This run uses the IHP SG13G2 PDK with a modified .lib file. The gates' delay, capacitance and power values were changed, so the results differ from those of the original IHP SG13G2. The other PDK files (.lef, .gds, wire RC) are unchanged.

===== src/rtl/mem_bus_arbiter_if.sv =====
// Two-requester memory bus bundle: requester-side request fields plus the
// shared bus, grant, done and error signals produced by mem_bus_arbiter.
interface mem_bus_arbiter_if;
   logic        req0;
   logic        we0;
   logic        cs0;
   logic        lock0;
   logic [31:0] addr0;
   logic [1:0]  size0;
   logic        req1;
   logic        we1;
   logic        cs1;
   logic        lock1;
   logic [31:0] addr1;
   logic [1:0]  size1;
   logic        grant0;
   logic        grant1;
   logic        done0;
   logic        done1;
   logic        err0;
   logic        err1;
   logic [31:0] mem_address;
   logic [1:0]  mem_size;
   logic        mem_read;
   logic        mem_write_en;
   logic        ram_sel;
   logic        rom_sel;
   logic        peri_sel;

   modport master (
      output req0, we0, cs0, lock0, addr0, size0,
      output req1, we1, cs1, lock1, addr1, size1,
      input  grant0, grant1, done0, done1, err0, err1,
      input  mem_address, mem_size, mem_read, mem_write_en,
      input  ram_sel, rom_sel, peri_sel
   );

   modport slave (
      input  req0, we0, cs0, lock0, addr0, size0,
      input  req1, we1, cs1, lock1, addr1, size1,
      output grant0, grant1, done0, done1, err0, err1,
      output mem_address, mem_size, mem_read, mem_write_en,
      output ram_sel, rom_sel, peri_sel
   );
endinterface


===== src/rtl/mem_bus_arbiter.sv =====
// Two-requester memory bus arbiter with lock chaining and RAM/ROM/GPIO decode.
// Define ARB_ROUND_ROBIN_EN for round-robin contention; default is fixed priority to requester 0.
module mem_bus_arbiter #(
   parameter int unsigned ACCESS_CYCLES    = 1,
   parameter int unsigned MAX_LOCK         = 4,
   parameter logic [31:0] GPIO_DIR_ADDRESS = 32'd254,
   parameter logic [31:0] GPIO_RW_ADDRESS  = 32'd255
) (
   input logic              clock,
   input logic              reset,
   mem_bus_arbiter_if.slave bus
);
   typedef enum logic {IDLE = 1'b0, BUSY = 1'b1} state_t;

   localparam int CNT_W   = 4;
   localparam int CHAIN_W = $clog2(MAX_LOCK + 1);

   state_t             state_r, state_s;
   logic               owner_r, owner_s;
   logic [CNT_W-1:0]   cnt_r, cnt_s;
   logic [CHAIN_W-1:0] chain_r, chain_s;
   logic               any_req_s, winner_s, busy_s, last_s;
   logic               own_req_s, own_lock_s, own_we_s, own_cs_s;
   logic [31:0]        own_addr_s;
   logic [1:0]         own_size_s;
   logic               peri_s, ram_s, rom_s;

   assign any_req_s = bus.req0 | bus.req1;
   assign busy_s    = (state_r == BUSY);
   assign last_s    = busy_s && (cnt_r == 4'd1);

`ifdef ARB_ROUND_ROBIN_EN
   logic prio_r;

   // Contention winner: the requester holding the priority pointer.
   always_comb begin
      if (bus.req0 && bus.req1) begin
         winner_s = prio_r;
      end else begin
         winner_s = ~bus.req0;
      end
   end

   // Priority pointer moves to the other requester on every fresh grant.
   always_ff @(posedge clock) begin
      if (reset) begin
         prio_r <= 1'b0;
      end else if (!busy_s && any_req_s) begin
         prio_r <= ~winner_s;
      end else begin
         prio_r <= prio_r;
      end
   end
`else
   // Fixed priority: requester 0 wins whenever it asks.
   always_comb begin
      if (bus.req0) begin
         winner_s = 1'b0;
      end else begin
         winner_s = 1'b1;
      end
   end
`endif

   // Route the owning requester's fields toward the shared bus.
   always_comb begin
      if (owner_r) begin
         own_req_s  = bus.req1;
         own_lock_s = bus.lock1;
         own_we_s   = bus.we1;
         own_cs_s   = bus.cs1;
         own_addr_s = bus.addr1;
         own_size_s = bus.size1;
      end else begin
         own_req_s  = bus.req0;
         own_lock_s = bus.lock0;
         own_we_s   = bus.we0;
         own_cs_s   = bus.cs0;
         own_addr_s = bus.addr0;
         own_size_s = bus.size0;
      end
   end

   // Target decode: the two GPIO registers override the RAM/ROM chip select.
   always_comb begin
      peri_s = 1'b0;
      ram_s  = 1'b0;
      rom_s  = 1'b0;
      if (busy_s) begin
         if ((own_addr_s == GPIO_DIR_ADDRESS) || (own_addr_s == GPIO_RW_ADDRESS)) begin
            peri_s = 1'b1;
         end else begin
            ram_s = own_cs_s;
            rom_s = ~own_cs_s;
         end
      end else begin
         peri_s = 1'b0;
      end
   end

   assign bus.grant0       = busy_s & ~owner_r;
   assign bus.grant1       = busy_s & owner_r;
   assign bus.done0        = last_s & ~owner_r;
   assign bus.done1        = last_s & owner_r;
   assign bus.err0         = last_s & ~owner_r & own_we_s & rom_s;
   assign bus.err1         = last_s & owner_r & own_we_s & rom_s;
   assign bus.mem_address  = busy_s ? own_addr_s : 32'd0;
   assign bus.mem_size     = busy_s ? own_size_s : 2'd0;
   assign bus.mem_read     = busy_s & ~own_we_s;
   assign bus.mem_write_en = busy_s & own_we_s & ~rom_s;
   assign bus.ram_sel      = ram_s;
   assign bus.rom_sel      = rom_s;
   assign bus.peri_sel     = peri_s;

   // Next state: grant from IDLE, count down the access, chain or release at the end.
   always_comb begin
      state_s = state_r;
      owner_s = owner_r;
      cnt_s   = cnt_r;
      chain_s = chain_r;
      case (state_r)
         IDLE: begin
            if (any_req_s) begin
               state_s = BUSY;
               owner_s = winner_s;
               cnt_s   = CNT_W'(ACCESS_CYCLES);
               chain_s = CHAIN_W'(1);
            end else begin
               chain_s = {CHAIN_W{1'b0}};
            end
         end
         BUSY: begin
            if (cnt_r == 4'd1) begin
               // chain_r counts accesses already made in this tenure
               if (own_lock_s && own_req_s && (chain_r < CHAIN_W'(MAX_LOCK))) begin
                  cnt_s   = CNT_W'(ACCESS_CYCLES);
                  chain_s = chain_r + CHAIN_W'(1);
               end else begin
                  state_s = IDLE;
                  cnt_s   = 4'd0;
                  chain_s = {CHAIN_W{1'b0}};
               end
            end else begin
               cnt_s = cnt_r - 4'd1;
            end
         end
         default: begin
            state_s = IDLE;
            cnt_s   = 4'd0;
            chain_s = {CHAIN_W{1'b0}};
         end
      endcase
   end

   // State register; reset aborts any access in flight.
   always_ff @(posedge clock) begin
      if (reset) begin
         state_r <= IDLE;
         owner_r <= 1'b0;
         cnt_r   <= 4'd0;
         chain_r <= {CHAIN_W{1'b0}};
      end else begin
         state_r <= state_s;
         owner_r <= owner_s;
         cnt_r   <= cnt_s;
         chain_r <= chain_s;
      end
   end
endmodule


===== src/flat_wrapper.sv =====
// flat-port wrapper written by rule: the top's interface ports become plain ports
module mem_bus_arbiter_flat 
#(
   parameter int unsigned ACCESS_CYCLES    = 1,
   parameter int unsigned MAX_LOCK         = 4,
   parameter logic [31:0] GPIO_DIR_ADDRESS = 32'd254,
   parameter logic [31:0] GPIO_RW_ADDRESS  = 32'd255
)
  (clock, reset, bus_req0, bus_we0, bus_cs0, bus_lock0, bus_addr0, bus_size0, bus_req1, bus_we1, bus_cs1, bus_lock1, bus_addr1, bus_size1, bus_grant0, bus_grant1, bus_done0, bus_done1, bus_err0, bus_err1, bus_mem_address, bus_mem_size, bus_mem_read, bus_mem_write_en, bus_ram_sel, bus_rom_sel, bus_peri_sel);
  mem_bus_arbiter_if bus_i ();
  input logic clock;
  input logic reset;
  input wire logic [$bits(bus_i.req0)-1:0] bus_req0;
  input wire logic [$bits(bus_i.we0)-1:0] bus_we0;
  input wire logic [$bits(bus_i.cs0)-1:0] bus_cs0;
  input wire logic [$bits(bus_i.lock0)-1:0] bus_lock0;
  input wire logic [$bits(bus_i.addr0)-1:0] bus_addr0;
  input wire logic [$bits(bus_i.size0)-1:0] bus_size0;
  input wire logic [$bits(bus_i.req1)-1:0] bus_req1;
  input wire logic [$bits(bus_i.we1)-1:0] bus_we1;
  input wire logic [$bits(bus_i.cs1)-1:0] bus_cs1;
  input wire logic [$bits(bus_i.lock1)-1:0] bus_lock1;
  input wire logic [$bits(bus_i.addr1)-1:0] bus_addr1;
  input wire logic [$bits(bus_i.size1)-1:0] bus_size1;
  output wire logic [$bits(bus_i.grant0)-1:0] bus_grant0;
  output wire logic [$bits(bus_i.grant1)-1:0] bus_grant1;
  output wire logic [$bits(bus_i.done0)-1:0] bus_done0;
  output wire logic [$bits(bus_i.done1)-1:0] bus_done1;
  output wire logic [$bits(bus_i.err0)-1:0] bus_err0;
  output wire logic [$bits(bus_i.err1)-1:0] bus_err1;
  output wire logic [$bits(bus_i.mem_address)-1:0] bus_mem_address;
  output wire logic [$bits(bus_i.mem_size)-1:0] bus_mem_size;
  output wire logic [$bits(bus_i.mem_read)-1:0] bus_mem_read;
  output wire logic [$bits(bus_i.mem_write_en)-1:0] bus_mem_write_en;
  output wire logic [$bits(bus_i.ram_sel)-1:0] bus_ram_sel;
  output wire logic [$bits(bus_i.rom_sel)-1:0] bus_rom_sel;
  output wire logic [$bits(bus_i.peri_sel)-1:0] bus_peri_sel;
  assign bus_i.req0 = bus_req0;
  assign bus_i.we0 = bus_we0;
  assign bus_i.cs0 = bus_cs0;
  assign bus_i.lock0 = bus_lock0;
  assign bus_i.addr0 = bus_addr0;
  assign bus_i.size0 = bus_size0;
  assign bus_i.req1 = bus_req1;
  assign bus_i.we1 = bus_we1;
  assign bus_i.cs1 = bus_cs1;
  assign bus_i.lock1 = bus_lock1;
  assign bus_i.addr1 = bus_addr1;
  assign bus_i.size1 = bus_size1;
  assign bus_grant0 = bus_i.grant0;
  assign bus_grant1 = bus_i.grant1;
  assign bus_done0 = bus_i.done0;
  assign bus_done1 = bus_i.done1;
  assign bus_err0 = bus_i.err0;
  assign bus_err1 = bus_i.err1;
  assign bus_mem_address = bus_i.mem_address;
  assign bus_mem_size = bus_i.mem_size;
  assign bus_mem_read = bus_i.mem_read;
  assign bus_mem_write_en = bus_i.mem_write_en;
  assign bus_ram_sel = bus_i.ram_sel;
  assign bus_rom_sel = bus_i.rom_sel;
  assign bus_peri_sel = bus_i.peri_sel;
  mem_bus_arbiter #(.ACCESS_CYCLES(ACCESS_CYCLES), .MAX_LOCK(MAX_LOCK), .GPIO_DIR_ADDRESS(GPIO_DIR_ADDRESS), .GPIO_RW_ADDRESS(GPIO_RW_ADDRESS)) u_core (.clock(clock), .reset(reset), .bus(bus_i));
endmodule

===== config.mk =====
export PLATFORM = ihp-sg13g2
export DESIGN_NAME = mem_bus_arbiter_flat
export DESIGN_NICKNAME = d
export VERILOG_FILES = /design/src/rtl/mem_bus_arbiter_if.sv /design/src/rtl/mem_bus_arbiter.sv /design/src/flat_wrapper.sv
export SDC_FILE = /design/constraint.sdc
export NUM_CORES = 1
export LEC_CHECK = 0
export BUFFER_PORTS_ARGS = -buffer_cell sg13g2_buf_2
export CORE_MARGIN = 20
export CORE_UTILIZATION = 34
export CTS_BUF_LIST = sg13g2_buf_2
export DETAILED_ROUTE_END_ITERATION = 10
export LIB_FILES = /design/modified/sg13g2_stdcell_typ_1p20V_25C.lib
export PLACE_DENSITY_LB_ADDON = 0.3
export SKIP_LAST_GASP = 1
export SLEW_MARGIN = 20
export SYNTH_ARGS = -nofsm -noshare
export SYNTH_HDL_FRONTEND = slang
export SYNTH_SLANG_ARGS = --single-unit

===== constraint.sdc =====
create_clock -name clock -period 1.98 [get_ports clock]
set_input_delay 0.099 -clock clock [delete_from_list [all_inputs] [get_ports clock]]
set_output_delay 0.099 -clock clock [all_outputs]
set_load 0.05 [all_outputs]

===== ihp-sg13g2_excerpts/config.mk =====
# Some lines of ihp-sg13g2/config.mk
# The design's config.mk overrides what is set with ?=.
export DONT_USE_CELLS += \
sg13g2_lgcp_1 \
sg13g2_sighold \
sg13g2_slgcp_1 \
sg13g2_dfrbp_2
export IO_PLACER_V ?= Metal2
export IO_PLACER_H ?= Metal3
export CORE_MARGIN ?= 17.5
export PLACE_DENSITY ?= 0.65
export MIN_ROUTING_LAYER    ?= Metal2
export MAX_ROUTING_LAYER    ?= Metal5

===== ihp-sg13g2_excerpts/tech.lef =====
# Some lines of ihp-sg13g2/lef/sg13g2_tech.lef
LAYER Metal1
  TYPE ROUTING ;
  DIRECTION HORIZONTAL ;
  PITCH 0.42 ;
  WIDTH 0.16 ;
END Metal1
LAYER Metal2
  TYPE ROUTING ;
  DIRECTION VERTICAL ;
  PITCH 0.48 ;
  WIDTH 0.20 ;
END Metal2
LAYER Metal3
  TYPE ROUTING ;
  DIRECTION HORIZONTAL ;
  PITCH 0.42 ;
  WIDTH 0.20 ;
END Metal3
LAYER Metal4
  TYPE ROUTING ;
  DIRECTION VERTICAL ;
  PITCH 0.48 ;
  WIDTH 0.20 ;
END Metal4
LAYER Metal5
  TYPE ROUTING ;
  DIRECTION HORIZONTAL ;
  PITCH 0.42 ;
  WIDTH 0.20 ;
END Metal5
# Some lines of ihp-sg13g2/lef/sg13g2_stdcell.lef
SITE CoreSite
  CLASS CORE ;
  SIZE 0.48 BY 3.78 ;
END CoreSite

===== ihp-sg13g2_excerpts/setRC.tcl =====
# Some lines of ihp-sg13g2/setRC.tcl
# Resistance in kohm and capacitance in pF, per um of wire. Final timing uses extracted values instead.
set_layer_rc -layer Metal2 -resistance 2.53519E-03 -capacitance 1.69121E-04
set_layer_rc -layer Metal3 -resistance 1.54329E-03 -capacitance 1.82832E-04
set_layer_rc -layer Metal4 -resistance 6.31424E-04 -capacitance 1.66454E-04
set_layer_rc -layer Metal5 -resistance 6.84051E-04 -capacitance 8.57431E-05
set_wire_rc -signal -resistance 2.07259E-03 -capacitance 1.73072E-04
set_wire_rc -clock -resistance 2.48603E-03 -capacitance 1.44812E-04

===== ihp-sg13g2_excerpts/modified/cells.lib =====
/* modified .lib: these are not the original PDK's values */
/* An excerpt, not the whole library; the values are the modified ones that the flow read. Cells:
   for some kinds of gate, the type with the most total area after synthesis of run 1. It also
   covers part of the worst setup path after synthesis of run 1. Delay tables are given for some
   arcs of that path, cut to the rows and columns near its slews and loads. The other tables are
   samples, cut to their first index points. Everything else is left out. */
/* /design/modified/sg13g2_stdcell_typ_1p20V_25C.lib (modified) */
library (sg13g2_stdcell_typ_1p20V_25C) {
  delay_model : table_lookup;
  capacitive_load_unit (1,pf);
  leakage_power_unit : "1pW";
  time_unit : "1ns";
  voltage_unit : "1V";
  nom_voltage : 1.2;
  power_lut_template (POWER_7x7ds1) {
    variable_1 : input_transition_time;
    variable_2 : total_output_net_capacitance;
  }
  lu_table_template (TIMING_DELAY_7x7ds1) {
    variable_1 : input_net_transition;
    variable_2 : total_output_net_capacitance;
  }
  power_lut_template (passive_POWER_7x1ds1) {
    variable_1 : input_transition_time;
  }
  cell (sg13g2_a21oi_1) {
    area : 9.072;
    cell_leakage_power : 84.713;
    pin (Y) {
      direction : "output";
      function : "!((A1*A2)+B1)";
      max_capacitance : 0.3;
      timing () {
        related_pin : "A1";
        timing_sense : negative_unate;
        timing_type : combinational;
        cell_rise (TIMING_DELAY_7x7ds1) {
          index_1 ("0.0186, 0.0966, 0.174");
          index_2 ("0.001, 0.0234, 0.039");
          values ( \
            "0.055354, 0.21087, 0.317108", \
            "0.0857244, 0.249171, 0.35591", \
            "0.102349, 0.281373, 0.389471" \
          );
        }
      }
      internal_power () {
        related_pin : "B1";
        rise_power (POWER_7x7ds1) {
          index_1 ("0.0186, 0.0966, 0.174");
          index_2 ("0.001, 0.0234, 0.039");
          values ( \
            "0.00284417, 0.00341164, 0.00335929", \
            "0.00276878, 0.00309601, 0.00315693", \
            "0.00296408, 0.00299893, 0.00307439" \
          );
        }
      }
    }
    pin (A1) {
      direction : "input";
      capacitance : 0.00464144;
    }
    pin (A2) {
      direction : "input";
      capacitance : 0.00469621;
    }
    pin (B1) {
      direction : "input";
      capacitance : 0.00443257;
    }
  }
  cell (sg13g2_and3_1) {
    area : 12.7008;
    cell_leakage_power : 133.462;
    pin (X) {
      direction : "output";
      function : "(A*B*C)";
      max_capacitance : 0.3;
    }
    pin (A) {
      direction : "input";
      capacitance : 0.00256108;
    }
    pin (B) {
      direction : "input";
      capacitance : 0.00253955;
    }
    pin (C) {
      direction : "input";
      capacitance : 0.0025477;
    }
  }
  cell (sg13g2_and4_1) {
    area : 14.5152;
    pin (X) {
      direction : "output";
      function : "(A*B*C*D)";
      max_capacitance : 0.3;
      timing () {
        related_pin : "C";
        timing_sense : positive_unate;
        timing_type : combinational;
        cell_rise (TIMING_DELAY_7x7ds1) {
          index_1 ("0.174, 0.3294, 0.6408, 1.263");
          index_2 ("0.039, 0.0648, 0.108");
          values ( \
            "0.486293, 0.598242, 0.783181", \
            "0.544014, 0.656471, 0.842049", \
            "0.631605, 0.743849, 0.929307", \
            "0.762505, 0.873426, 1.05956" \
          );
        }
      }
    }
    pin (A) {
      direction : "input";
      capacitance : 0.00239347;
    }
    pin (B) {
      direction : "input";
      capacitance : 0.00252075;
    }
    pin (C) {
      direction : "input";
      capacitance : 0.0025161;
    }
    pin (D) {
      direction : "input";
      capacitance : 0.00252414;
    }
  }
  cell (sg13g2_buf_1) {
    area : 7.2576;
    cell_leakage_power : 49.6426;
    pin (X) {
      direction : "output";
      function : "A";
      max_capacitance : 0.3;
      timing () {
        related_pin : "A";
        timing_sense : positive_unate;
        timing_type : combinational;
        cell_rise (TIMING_DELAY_7x7ds1) {
          index_1 ("0.0186, 0.0966");
          index_2 ("0.001, 0.0234");
          values ( \
            "0.0497009, 0.115315", \
            "0.0829743, 0.149228" \
          );
        }
      }
    }
    pin (A) {
      direction : "input";
      capacitance : 0.00321401;
    }
  }
  cell (sg13g2_dfrbpq_1) {
    area : 48.9888;
    cell_leakage_power : 245.048;
    pin (Q) {
      direction : "output";
      function : "IQ";
      max_capacitance : 0.3;
      timing () {
        related_pin : "CLK";
        timing_sense : non_unate;
        timing_type : rising_edge;
        cell_rise (TIMING_DELAY_7x7ds1) {
          index_1 ("0.0186, 0.0966");
          index_2 ("0.001, 0.0234, 0.039");
          values ( \
            "0.226652, 0.321256, 0.384064", \
            "0.28113, 0.376568, 0.439544" \
          );
        }
      }
    }
    pin (CLK) {
      direction : "input";
      capacitance : 0.00318513;
      internal_power () {
        rise_power (passive_POWER_7x1ds1) {
          index_1 ("0.0186, 0.0966, 0.174");
          values ( \
            "0.0171225, 0.0165238, 0.0165647" \
          );
        }
      }
    }
    pin (D) {
      direction : "input";
      capacitance : 0.00163256;
    }
    pin (RESET_B) {
      direction : "input";
      capacitance : 0.00584966;
    }
    ff (IQ,IQN) {
      clear : "RESET_B'";
      clocked_on : "CLK";
      next_state : "D";
    }
  }
  cell (sg13g2_inv_1) {
    area : 5.4432;
    cell_leakage_power : 27.0914;
    pin (Y) {
      direction : "output";
      function : "!(A)";
      max_capacitance : 0.3;
    }
    pin (A) {
      direction : "input";
      capacitance : 0.00306817;
    }
  }
  cell (sg13g2_inv_2) {
    area : 7.2576;
    pin (Y) {
      direction : "output";
      function : "!(A)";
      max_capacitance : 0.6;
      timing () {
        related_pin : "A";
        timing_sense : negative_unate;
        timing_type : combinational;
        cell_fall (TIMING_DELAY_7x7ds1) {
          index_1 ("0.0186, 0.0966");
          index_2 ("0.001, 0.0468");
          values ( \
            "0.018341, 0.0759669", \
            "0.0362712, 0.124284" \
          );
        }
      }
    }
    pin (A) {
      direction : "input";
      capacitance : 0.00607212;
    }
  }
  cell (sg13g2_mux2_1) {
    area : 18.144;
    cell_leakage_power : 142.877;
    pin (X) {
      direction : "output";
      function : "(!S*A0)+(S*A1)";
      max_capacitance : 0.3;
      timing () {
        related_pin : "A0";
        timing_sense : positive_unate;
        timing_type : combinational;
        cell_rise (TIMING_DELAY_7x7ds1) {
          index_1 ("0.0186, 0.0966, 0.174");
          index_2 ("0.001, 0.0234, 0.039");
          values ( \
            "0.100314, 0.189982, 0.246345", \
            "0.145406, 0.235497, 0.291982", \
            "0.176091, 0.267316, 0.323983" \
          );
        }
      }
    }
    pin (A0) {
      direction : "input";
      capacitance : 0.00344788;
    }
    pin (A1) {
      direction : "input";
      capacitance : 0.00357692;
    }
    pin (S) {
      direction : "input";
      capacitance : 0.00626238;
    }
  }
  cell (sg13g2_nand2_1) {
    area : 7.2576;
    pin (Y) {
      direction : "output";
      function : "!(A*B)";
      max_capacitance : 0.3;
      timing () {
        related_pin : "B";
        timing_sense : negative_unate;
        timing_type : combinational;
        cell_fall (TIMING_DELAY_7x7ds1) {
          index_1 ("0.3294, 0.6408");
          index_2 ("0.001, 0.0234, 0.039");
          values ( \
            "0.1385, 0.371379, 0.485541", \
            "0.175088, 0.490943, 0.631569" \
          );
        }
      }
    }
    pin (A) {
      direction : "input";
      capacitance : 0.00375171;
    }
    pin (B) {
      direction : "input";
      capacitance : 0.00387156;
    }
  }
  cell (sg13g2_nand2b_1) {
    area : 9.072;
    cell_leakage_power : 60.4505;
    pin (Y) {
      direction : "output";
      function : "!(!A_N*B)";
      max_capacitance : 0.3;
      internal_power () {
        related_pin : "B";
        rise_power (POWER_7x7ds1) {
          index_1 ("0.0186, 0.0966");
          index_2 ("0.001, 0.0234, 0.039");
          values ( \
            "0.00226116, 0.00243062, 0.00240163", \
            "0.00210104, 0.00228464, 0.00231138" \
          );
        }
      }
    }
    pin (A_N) {
      direction : "input";
      capacitance : 0.00291483;
    }
    pin (B) {
      direction : "input";
      capacitance : 0.00393298;
    }
  }
  cell (sg13g2_nor2_1) {
    area : 7.2576;
    cell_leakage_power : 41.4618;
    pin (Y) {
      direction : "output";
      function : "!(A+B)";
      max_capacitance : 0.3;
      timing () {
        related_pin : "B";
        timing_sense : negative_unate;
        timing_type : combinational;
        cell_rise (TIMING_DELAY_7x7ds1) {
          index_1 ("0.0966, 0.174");
          index_2 ("0.039, 0.0648");
          values ( \
            "0.372594, 0.561541", \
            "0.41647, 0.605326" \
          );
        }
      }
    }
    pin (A) {
      direction : "input";
      capacitance : 0.00310149;
    }
    pin (B) {
      direction : "input";
      capacitance : 0.00297744;
    }
  }
  cell (sg13g2_nor4_2) {
    area : 21.7728;
    pin (Y) {
      direction : "output";
      function : "!(A+B+C+D)";
      max_capacitance : 0.6;
      timing () {
        related_pin : "A";
        timing_sense : negative_unate;
        timing_type : combinational;
        cell_rise (TIMING_DELAY_7x7ds1) {
          index_1 ("0.0186, 0.0966");
          index_2 ("0.001, 0.0468, 0.078");
          values ( \
            "0.141229, 0.490365, 0.724527", \
            "0.173558, 0.523392, 0.758396" \
          );
        }
      }
    }
    pin (A) {
      direction : "input";
      capacitance : 0.00587406;
    }
    pin (B) {
      direction : "input";
      capacitance : 0.0058315;
    }
    pin (C) {
      direction : "input";
      capacitance : 0.0057855;
    }
    pin (D) {
      direction : "input";
      capacitance : 0.00564465;
    }
  }
  cell (sg13g2_o21ai_1) {
    area : 9.072;
    cell_leakage_power : 53.1888;
    pin (Y) {
      direction : "output";
      function : "!((A1+A2)*B1)";
      max_capacitance : 0.3;
      timing () {
        related_pin : "A1";
        timing_sense : negative_unate;
        timing_type : combinational;
        cell_rise (TIMING_DELAY_7x7ds1) {
          index_1 ("0.0186, 0.0966");
          index_2 ("0.001, 0.0234, 0.039");
          values ( \
            "0.122988, 0.411474, 0.609011", \
            "0.175441, 0.471099, 0.669156" \
          );
        }
      }
    }
    pin (A1) {
      direction : "input";
      capacitance : 0.00465274;
    }
    pin (A2) {
      direction : "input";
      capacitance : 0.00461003;
    }
    pin (B1) {
      direction : "input";
      capacitance : 0.00442929;
    }
  }
  cell (sg13g2_or4_1) {
    area : 14.5152;
    cell_leakage_power : 110.457;
    pin (X) {
      direction : "output";
      function : "(A+B+C+D)";
      max_capacitance : 0.3;
      timing () {
        related_pin : "A";
        timing_sense : positive_unate;
        timing_type : combinational;
        cell_rise (TIMING_DELAY_7x7ds1) {
          index_1 ("0.0186, 0.0966, 0.174");
          index_2 ("0.001, 0.0234, 0.039");
          values ( \
            "0.0668745, 0.135819, 0.179562", \
            "0.109524, 0.178317, 0.222075", \
            "0.138995, 0.209011, 0.252609" \
          );
        }
      }
    }
    pin (A) {
      direction : "input";
      capacitance : 0.00359711;
    }
    pin (B) {
      direction : "input";
      capacitance : 0.00347104;
    }
    pin (C) {
      direction : "input";
      capacitance : 0.0034255;
    }
    pin (D) {
      direction : "input";
      capacitance : 0.00331138;
    }
  }
  cell (sg13g2_tiehi) {
    area : 7.2576;
    cell_leakage_power : 34.8397;
    pin (L_HI) {
      direction : "output";
      function : "1";
    }
  }
}

# results with the modified .lib
# The excerpt's cells in the synthesized netlist of run 1
[synth_cells_by_type] cell_type="dfrbpq_1" count=9 area_um2=440.9
[synth_cells_by_type] cell_type="a21oi_1" count=41 area_um2=372.0
[synth_cells_by_type] cell_type="nand2b_1" count=37 area_um2=335.7
[synth_cells_by_type] cell_type="nand2_1" count=40 area_um2=290.3
[synth_cells_by_type] cell_type="nor2_1" count=14 area_um2=101.6
[synth_cells_by_type] cell_type="buf_1" count=13 area_um2=94.3
[synth_cells_by_type] cell_type="nor4_2" count=4 area_um2=87.1
[synth_cells_by_type] cell_type="and3_1" count=4 area_um2=50.8
[synth_cells_by_type] cell_type="inv_1" count=9 area_um2=49.0
[synth_cells_by_type] cell_type="o21ai_1" count=5 area_um2=45.4
[synth_cells_by_type] cell_type="and4_1" count=3 area_um2=43.5
[synth_cells_by_type] cell_type="mux2_1" count=2 area_um2=36.3
[synth_cells_by_type] cell_type="or4_1" count=2 area_um2=29.0
[synth_cells_by_type] cell_type="inv_2" count=1 area_um2=7.3
[synth_cells_by_type] cell_type="tiehi" count=1 area_um2=7.3
[synth_cells_by_type] cell_type="other types (13)" count=31 area_um2=346.5
[synth_cells_by_type] cell_type="total" count=216 area_um2=2336.9

# Cell delays on the worst setup path before layout of run 1
# OpenSTA, ideal clock, no wires.
[synth_launch] path_kind="register -> output" launch_clk_at_ns=0.0000
[synth_path_arcs] cell_type="dfrbpq_1" pins="CLK->Q" edge_in_out="rise->rise" in_slew_ns=0.0000 fanout=2 output_load_pF=0.0092 arc_delay_ns=0.2484 t_out_ns=0.2484
[synth_path_arcs] cell_type="inv_2" pins="A->Y" edge_in_out="rise->fall" in_slew_ns=0.0708 fanout=3 output_load_pF=0.0137 arc_delay_ns=0.0519 t_out_ns=0.3004
[synth_path_arcs] cell_type="nor4_2" pins="A->Y" edge_in_out="fall->rise" in_slew_ns=0.0378 fanout=8 output_load_pF=0.0282 arc_delay_ns=0.3569 t_out_ns=0.6573
[synth_path_arcs] cell_type="nand2_1" pins="B->Y" edge_in_out="rise->fall" in_slew_ns=0.3748 fanout=2 output_load_pF=0.0060 arc_delay_ns=0.1989 t_out_ns=0.8561
[synth_path_arcs] cell_type="nor2_1" pins="B->Y" edge_in_out="fall->rise" in_slew_ns=0.1345 fanout=2 output_load_pF=0.0526 arc_delay_ns=0.4934 t_out_ns=1.3495
[synth_path_arcs] cell_type="and4_1" pins="C->X" edge_in_out="rise->rise" in_slew_ns=0.5629 fanout=1 output_load_pF=0.0500 arc_delay_ns=0.6576 t_out_ns=2.0071
[synth_capture] t_arrival_ns=2.0071 t_required_ns=1.8810 setup_slack_ns=-0.1261

# results with the modified .lib
==> flow_summary_export.csv, run 1 <==
group,metric,value,unit
outcome,status,"complete, no violations",
synth,yosys.area.top_type_share,18.9,%
routing,num_vias,1908,
power,seqPwrFrac,45.2,%
global_routing,grt_max_degree,9,
timing,skew,0.00457,ns
routing,firstDrtPassIters,4,
die,die_w,123,um
synth,synth-compound-area-share,20.1,%
placement,place_area,3550,um2
power,pwr-share-clk,9.3,%
synth,yosysWarningCount,1,
power,switching_share,34.1,%
finish,stdcell_area,3610,um2
global_routing,grt_pass1_wl,13.1,mm
critical_path,crit_required,1.88,ns
clock_tree,clock-sinks,9,
critical_path,rr_endpoint,"u_core.chain_r[1]",
power,pwr-share-comb,45.5,%
finish,diodes,0,
synth,synth.mux.area_fraction,1.55,%
die,die_area,15100,um2
clock_tree,clk_path_buf_depth,2,
synth,synth_area,2340,um2
finish,area_growth,54.4,%
critical_path,ff2ff_path_depth,6,
critical_path,cp_common_cell,"buf_2",
synth,yosys.area.top_type,"dfrbpq_1",
timing,setup_viol,0,
critical_path,start_kind,"flip-flop",
global_routing,antenna_found_initial,0,
finish,fin_cells,360,
placement,place_hpwl,7.86,mm
critical_path,slowest_stage,"dfrbpq_2",
critical_path,cp_cell_sequence,"nor2b_1 > nand4_1 > a22oi_1 > o21ai_1 > buf_2 > a221oi_1 > buf_2",
routing,routedWlPerCell,24.4,um
power,internal-power,0.597,mW
critical_path,crit_type,"reg2out",
die,fp.dieH,123,um
clock_tree,clock_latency,0.17,ns
clock_tree,clk_pin_slew,0.07,ns
synth,ys_top_cells_by_area,"dfrbpq_1 (19%), a21oi_1 (16%), nand2b_1 (14%), nand2_1 (12%), nor2_1 (4.3%)",
timing,finalMaxSlewViolations,0,
die,taps,0,
timing,timing.fmax,551,MHz
synth,post-synth-top-count-cell,"a21oi_1",
clock_tree,cts_made_buffers,3,
die,num_rows,21,
power,power_density,251,nW/um2
finish,fin_nets,439,
synth,synth.avg_cell_area,10.8,um2
timing,drv_fanout,0,
power,power.switching,0.309,mW
clock_tree,cts_tree,"built",
timing,worst_slew_pin_slew,0.405,ns
synth,dominantRegCellSynth,"dfrbpq_1",
synth,synth_common_cells,"a21oi_1 (41), nand2_1 (40), nand2b_1 (37)",
finish,final_core_util,55.1,%
placement,portBuffers,122,
critical_path,crit_start,"u_core.owner_r",
timing,fin_crit,1.82,ns
critical_path,slowest_delay,0.33,ns
die,io_pins,123,
routing,drt_iter0_markers,95,
global_routing,grt_use_total,7.69,%
placement,gp_congestion,0.617,
synth,synth_comb_area_leader,"simple AND/OR/NAND/NOR gates",
critical_path,r2r_start,"u_core.cnt_r[0]",
finish,drive_gt1_share,38.1,%
critical_path,r2r_slack,0.47,ns
synth,ys_ff_latch,9,
synth,seq_area_frac_synth,18.9,%
die,start_util,35.7,%
routing,postRouteAntennaNets,0,
timing,hold_violations,0,
routing,via_per_inst,5.30,
placement,pre_cts_slack,-0.113,ns
placement,placed_cells_incl_taps,354,
critical_path,crit_end,"bus_mem_write_en",
clock_tree,htree_levels,1,
die,core_region_area,6550,um2
global_routing,globalRoute.totalOverflow,0,
global_routing,grt_pass1_vias,1981,
routing,routed_wl,8.80,mm
synth,synthXorXnorAreaFrac,0,%
power,ir_worst_vdd,0.00188,V
timing,setup_ws,0.165,ns
timing,post-route-period-util,91.7,%
critical_path,endpoint_kind,"output port",
power,p_leak,113,nW
job,maxCapViolations,0,
synth,yosys.area_share.simple,51.7,%
clock_tree,root_buffer,"buf_2",
timing,slew_headroom,83.8,%
critical_path,cp.arrival,1.72,ns
synth,synth_cell_types,28,
worst_hold_path,hold_path.class,"in2reg",
synth,netlist_instances,216,
clock_tree,cts-hold-fix-buffers,0,
critical_path,cp_max_fo,7,
routing,drc,0,
==> critical path: cells and delay by family (launching register included) <==
kind	cells	cell delay (ns)
simple gates	2	0.39
compound gates	3	0.49
buf+inv	2	0.34
flops	1	0.33
==> registers in the layout (all words and copies together) (netlist names) <==
register        count
u_core.chain_r      3
u_core.cnt_r        4
u_core.owner_r      1
u_core.busy_s       1
==> cells in the final DEF, fill, tap and decap left out, drive strengths merged, types with 3 or more instances in the layout <==
master,instances
a21oi,41
and2,3
and3,4
and4,3
buf,149
dfrbpq,9
inv,11
nand2,40
nand2b,37
nand4,6
nor2,14
nor3,4
nor4,9
o21ai,5
tiehi,9
==> logic make-up after synthesis <==
kind of cell | Yosys count
compound gates | 50
mux | 2
simple gates | 130
buf+inv | 24
flops | 9
other cells | 1
==> repair_timing <==
action,in CTS,in global routing
gates cloned,0,0
pin swaps,1,4
gates resized for setup,0,3
endpoints found under the hold margin,0,0
setup buffers,1,1
setup endpoints to repair,6,6
==> worst min-delay path by stage <==
stage,end,startpoint,cells past startpoint,slack (ns)
floorplan,u_core.cnt_r[1],reset,1,0.17
global placement,u_core.cnt_r[2],reset,2,0.32
detailed placement,u_core.cnt_r[1],reset,2,0.31
CTS,u_core.cnt_r[1],reset,2,0.13
global route,u_core.cnt_r[1],reset,2,0.13
finish,u_core.cnt_r[2],reset,2,0.13
==> routing by layer <==
| metal | GRT usage [%] | vias up | wire [um] |
|---|---|---|---|
| Metal5 | 0 | - | 0 |
| Metal3 | 12.2 | 27 | 3930 |
| Metal2 | 19.4 | 858 | 4680 |
| Metal4 | 0 | 0 | 191 |
| Metal1 | - | 1023 | - |
==> per-stage QoR <==
stage	hold slack [ns]	setup TNS (ns)	total power [mW]
after global routing	0.127	-0.00337	0.944
after floorplan	0.172	0	0.667
after global placement	0.315	0	0.822
final	0.133	0	0.907
after CTS	0.127	0	0.906
after detailed placement	0.313	-0.232	0.825
==> cell type report <==
type | instances | area (um2)
Fill cell | 431 | 2940
Clock inverter | 1 | 5.44
Clock buffer | 3 | 27.2
Timing Repair Buffer | 146 | 1280
Inverter | 10 | 56.2
Tie cell | 9 | 65.3
Multi-Input combinational cell | 182 | 1730
Sequential cell | 9 | 443
==> power by group through the flow <==
stage          combinational [mW]  clock (mW)  sequential (mW)
2_1_floorplan               0.255           0            0.412
3_3_place_gp                0.406           0            0.416
3_5_place_dp                0.409           0            0.416
4_1_cts                     0.410      0.0861            0.409
5_1_grt                     0.439      0.0950            0.410
6_report                    0.412      0.0847            0.410
Power figures use the tool's default switching activity.
==> run 2, diff against run 1 <==
--- a/config.mk
+++ b/config.mk
@@ -5,10 +5,12 @@
 export SDC_FILE = /design/constraint.sdc
 export NUM_CORES = 1
 export LEC_CHECK = 0
+export ABC_AREA = 1
 export BUFFER_PORTS_ARGS = -buffer_cell sg13g2_buf_2
 export CORE_MARGIN = 20
 export CORE_UTILIZATION = 34
 export CTS_BUF_LIST = sg13g2_buf_2
+export CTS_CLUSTER_DIAMETER = 150
 export DETAILED_ROUTE_END_ITERATION = 10
 export LIB_FILES = /design/modified/sg13g2_stdcell_typ_1p20V_25C.lib
 export PLACE_DENSITY_LB_ADDON = 0.3
# results with the modified .lib
==> run 2 against run 1 <==
Routed wire length grew 4.2%. Global-route usage shrank 0.54 points. Hold slack lost 0.0081 ns. Setup slack lost 0.11 ns. Clock skew grew 0.0070 ns. Critical path depth grew 5. Clock-buffer cell count is the same. Critical path type unchanged.
==> flow_summary_export.csv, run 2 <==
group,metric,value,unit
job,maxCapViolations,0,
clock_tree,clk_path_buf_depth,2,
die,io_pins,123,
clock_tree,clk_pin_slew,0.07,ns
placement,pre_cts_slack,0.173,ns
routing,drc,0,
routing,drt_iter0_markers,103,
clock_tree,clock-sinks,9,
critical_path,endpoint_kind,"output port",
critical_path,slowest_delay,0.34,ns
routing,metal4_wirelength,273,um
critical_path,cp_max_fo,8,
timing,skew,0.0115,ns
timing,slew_headroom,86.9,%
synth,synth.avg_cell_area,10.5,um2
timing,setup_viol,0,
power,seqPwrFrac,38.8,%
synth,post-synth-top-count-cell,"nor2_1",
power,ir_worst_vdd,0.00572,V
global_routing,grt_pass1_vias,2004,
routing,routed_wl,9.17,mm
timing,worst_slew_pin_slew,0.327,ns
routing,via_per_inst,4.88,
power,p_total,1.07,mW
routing,wl_metal3,3.33,mm
power,p_leak,139,nW
die,num_rows,23,
die,taps,0,
die,fp.dieH,130,um
power,pwr-share-comb,53.3,%
routing,postRouteAntennaNets,0,
routing,metal2Wirelength,5.56,mm
placement,portBuffers,122,
worst_hold_path,hold_path.class,"in2reg",
critical_path,cp_top_family,"simple AND/OR/NAND/NOR gates",
critical_path,path_buf_inv,4,
timing,timing.fmax,521,MHz
routing,num_vias,2020,
clock_tree,clock_latency,0.17,ns
finish,diodes,0,
synth,netlist_instances,264,
synth,yosys.area.top_type_share,19.6,%
global_routing,grt_pass1_wl,13.7,mm
timing,setup_ws,0.0594,ns
placement,gp_congestion,0.585,
synth,synth_common_cells,"nor2_1 (75), nor2_2 (45), inv_1 (32)",
clock_tree,cts_made_buffers,3,
timing,finalMaxSlewViolations,0,
clock_tree,htree_levels,1,
critical_path,slowest_stage,"dfrbpq_2",
finish,area_growth,53.5,%
synth,yosys.area.top_type,"nor2_1",
die,core_region_area,7800,um2
synth,yosysWarningCount,1,
die,die_area,17000,um2
synth,seq_area_frac_synth,15.9,%
critical_path,r2r_slack,0.40,ns
clock_tree,root_buffer,"buf_2",
die,start_util,35.5,%
clock_tree,cts_tree,"built",
synth,ys_top_cells_by_area,"nor2_1 (20%), nor2_2 (18%), dfrbpq_1 (16%), nor3_1 (8.8%), inv_1 (6.3%)",
global_routing,grt_max_degree,9,
critical_path,cp_common_cell,"nor2_2",
placement,place_hpwl,7.88,mm
timing,post-route-period-util,97.0,%
routing,firstDrtPassIters,4,
finish,largest_reg_flops,4,
critical_path,cp_cell_sequence,"buf_2 > buf_8 > nor2_1 > nor2_1 > nor2_2 > nand2_2 > nor2_2 > nand2_2 > nor2_2 > buf_2 > nor4_2 > buf_4",
synth,dominantRegCellSynth,"dfrbpq_1",
global_routing,antenna_found_initial,0,
power,power_density,251,nW/um2
critical_path,crit_type,"reg2out",
finish,largest-register,"u_core.cnt_r",
finish,final_common_cell,"buf_2",
critical_path,cp.arrival,1.82,ns
finish,fin_nets,493,
finish,mostFrequentLayoutCells,"buf_2 (127), nor2_2 (64), nor2_1 (56), inv_1 (33), nor3_1 (26)",
critical_path,crit_required,1.88,ns
timing,fin_crit,1.92,ns
finish,reg_top3,"u_core.cnt_r: 4 flops, u_core.chain_r: 3 flops",
timing,hold_violations,0,
clock_tree,cts-hold-fix-buffers,0,
synth,synth_cell_types,26,
finish,stdcell_area,4250,um2
global_routing,grt_use_total,7.16,%
timing,rsz0062_at_grt,"true",
finish,final_core_util,54.5,%
outcome,status,"complete, no violations",
power,power.switching,0.381,mW
die,die_w,130,um
placement,place_area,3910,um2
power,switching_share,35.6,%
power,internal-power,0.688,mW
synth,synth_area,2770,um2
timing,drv_fanout,0,
finish,drive_gt1_share,53.9,%
critical_path,start_kind,"flip-flop",
synth,ys_ff_latch,9,
global_routing,globalRoute.totalOverflow,0,
routing,routedWlPerCell,22.1,um
power,pwr-share-clk,7.8,%
## run 2: changes by cell type after synthesis, moves of 23 or more
cell      previous run  this run
nor2_1              14        75
nor2_2               0        45
nand2b_1            37         1
nand2_1             40         8
nor3_1               3        27
inv_1                9        32
## run 2: cells by family after synthesis
| family | count (synthesis) | synth area share (%) |
|---|---|---|
| multiplexers | 2 | 1.31 |
| AO/OA/AOI/OAI | 24 | 7.98 |
| other | 1 | 0.262 |
| flip-flops | 9 | 15.9 |
| buffers and inverters | 43 | 14.7 |
| AND/OR/NAND/NOR | 185 | 59.8 |
## run 2: area by class of cell
type,instances,area [um2]
tie,9,65.3
clock buffer,3,27.2
multi-input combinational,211,2030
inverter,33,192
clock inverter,1,5.44
timing repair buffer,148,1500
sequential,9,443
fill,498,3550
## run 2: what timing repair did
item,in CTS,in global routing
gates resized for setup,13,33
pin swaps,3,7
endpoints found under the setup margin,4,6
cloned,0,0
setup buffers,3,5
## run 2: per-layer routing
layer	track usage [%]	share of wire (%)
Metal2	20.5	61
Metal3	9.61	36
Metal4	0	3.0
Metal5	0	0
## run 2: path summary, 6_finish.rpt
| kind | start | cells past startpoint | end |
|---|---|---|---|
| worst min register to register | u_core.chain_r[1] | 2 | u_core.chain_r[1] |
| worst max-delay path | u_core.owner_r | 12 | bus_err1 |
| worst min-delay path | reset | 2 | u_core.busy_s |
| worst max register to register | u_core.owner_r | 8 | u_core.chain_r[0] |
## run 2: worst register-to-register path, delay by kind of cell (launching register included)
kind                   cells  stage delay [ns]
AOI/OAI and AO/OA          2             0.19
buffers and inverters      3             0.27
DFF                        1             0.32
and+or+nand+nor            3             0.60
## run 2: metrics by stage
stage	instances	hold WS [ns]	TNS [ns]
6_report	414	0.125	0
5_1_grt	414	0.125	-0.208
4_1_cts	409	0.123	0
3_5_place_dp	402	0.308	0
3_3_place_gp	402	0.308	0
2_1_floorplan	272	0.172	-0.00669
## run 2: power groups by stage
stage	combinational, mW	sequential (mW)	clock (mW)
final	0.570	0.415	0.0835
after global routing	0.607	0.416	0.0931
after CTS	0.525	0.417	0.0855
after detailed placement	0.515	0.423	0
after global placement	0.513	0.423	0
after floorplan	0.373	0.423	0
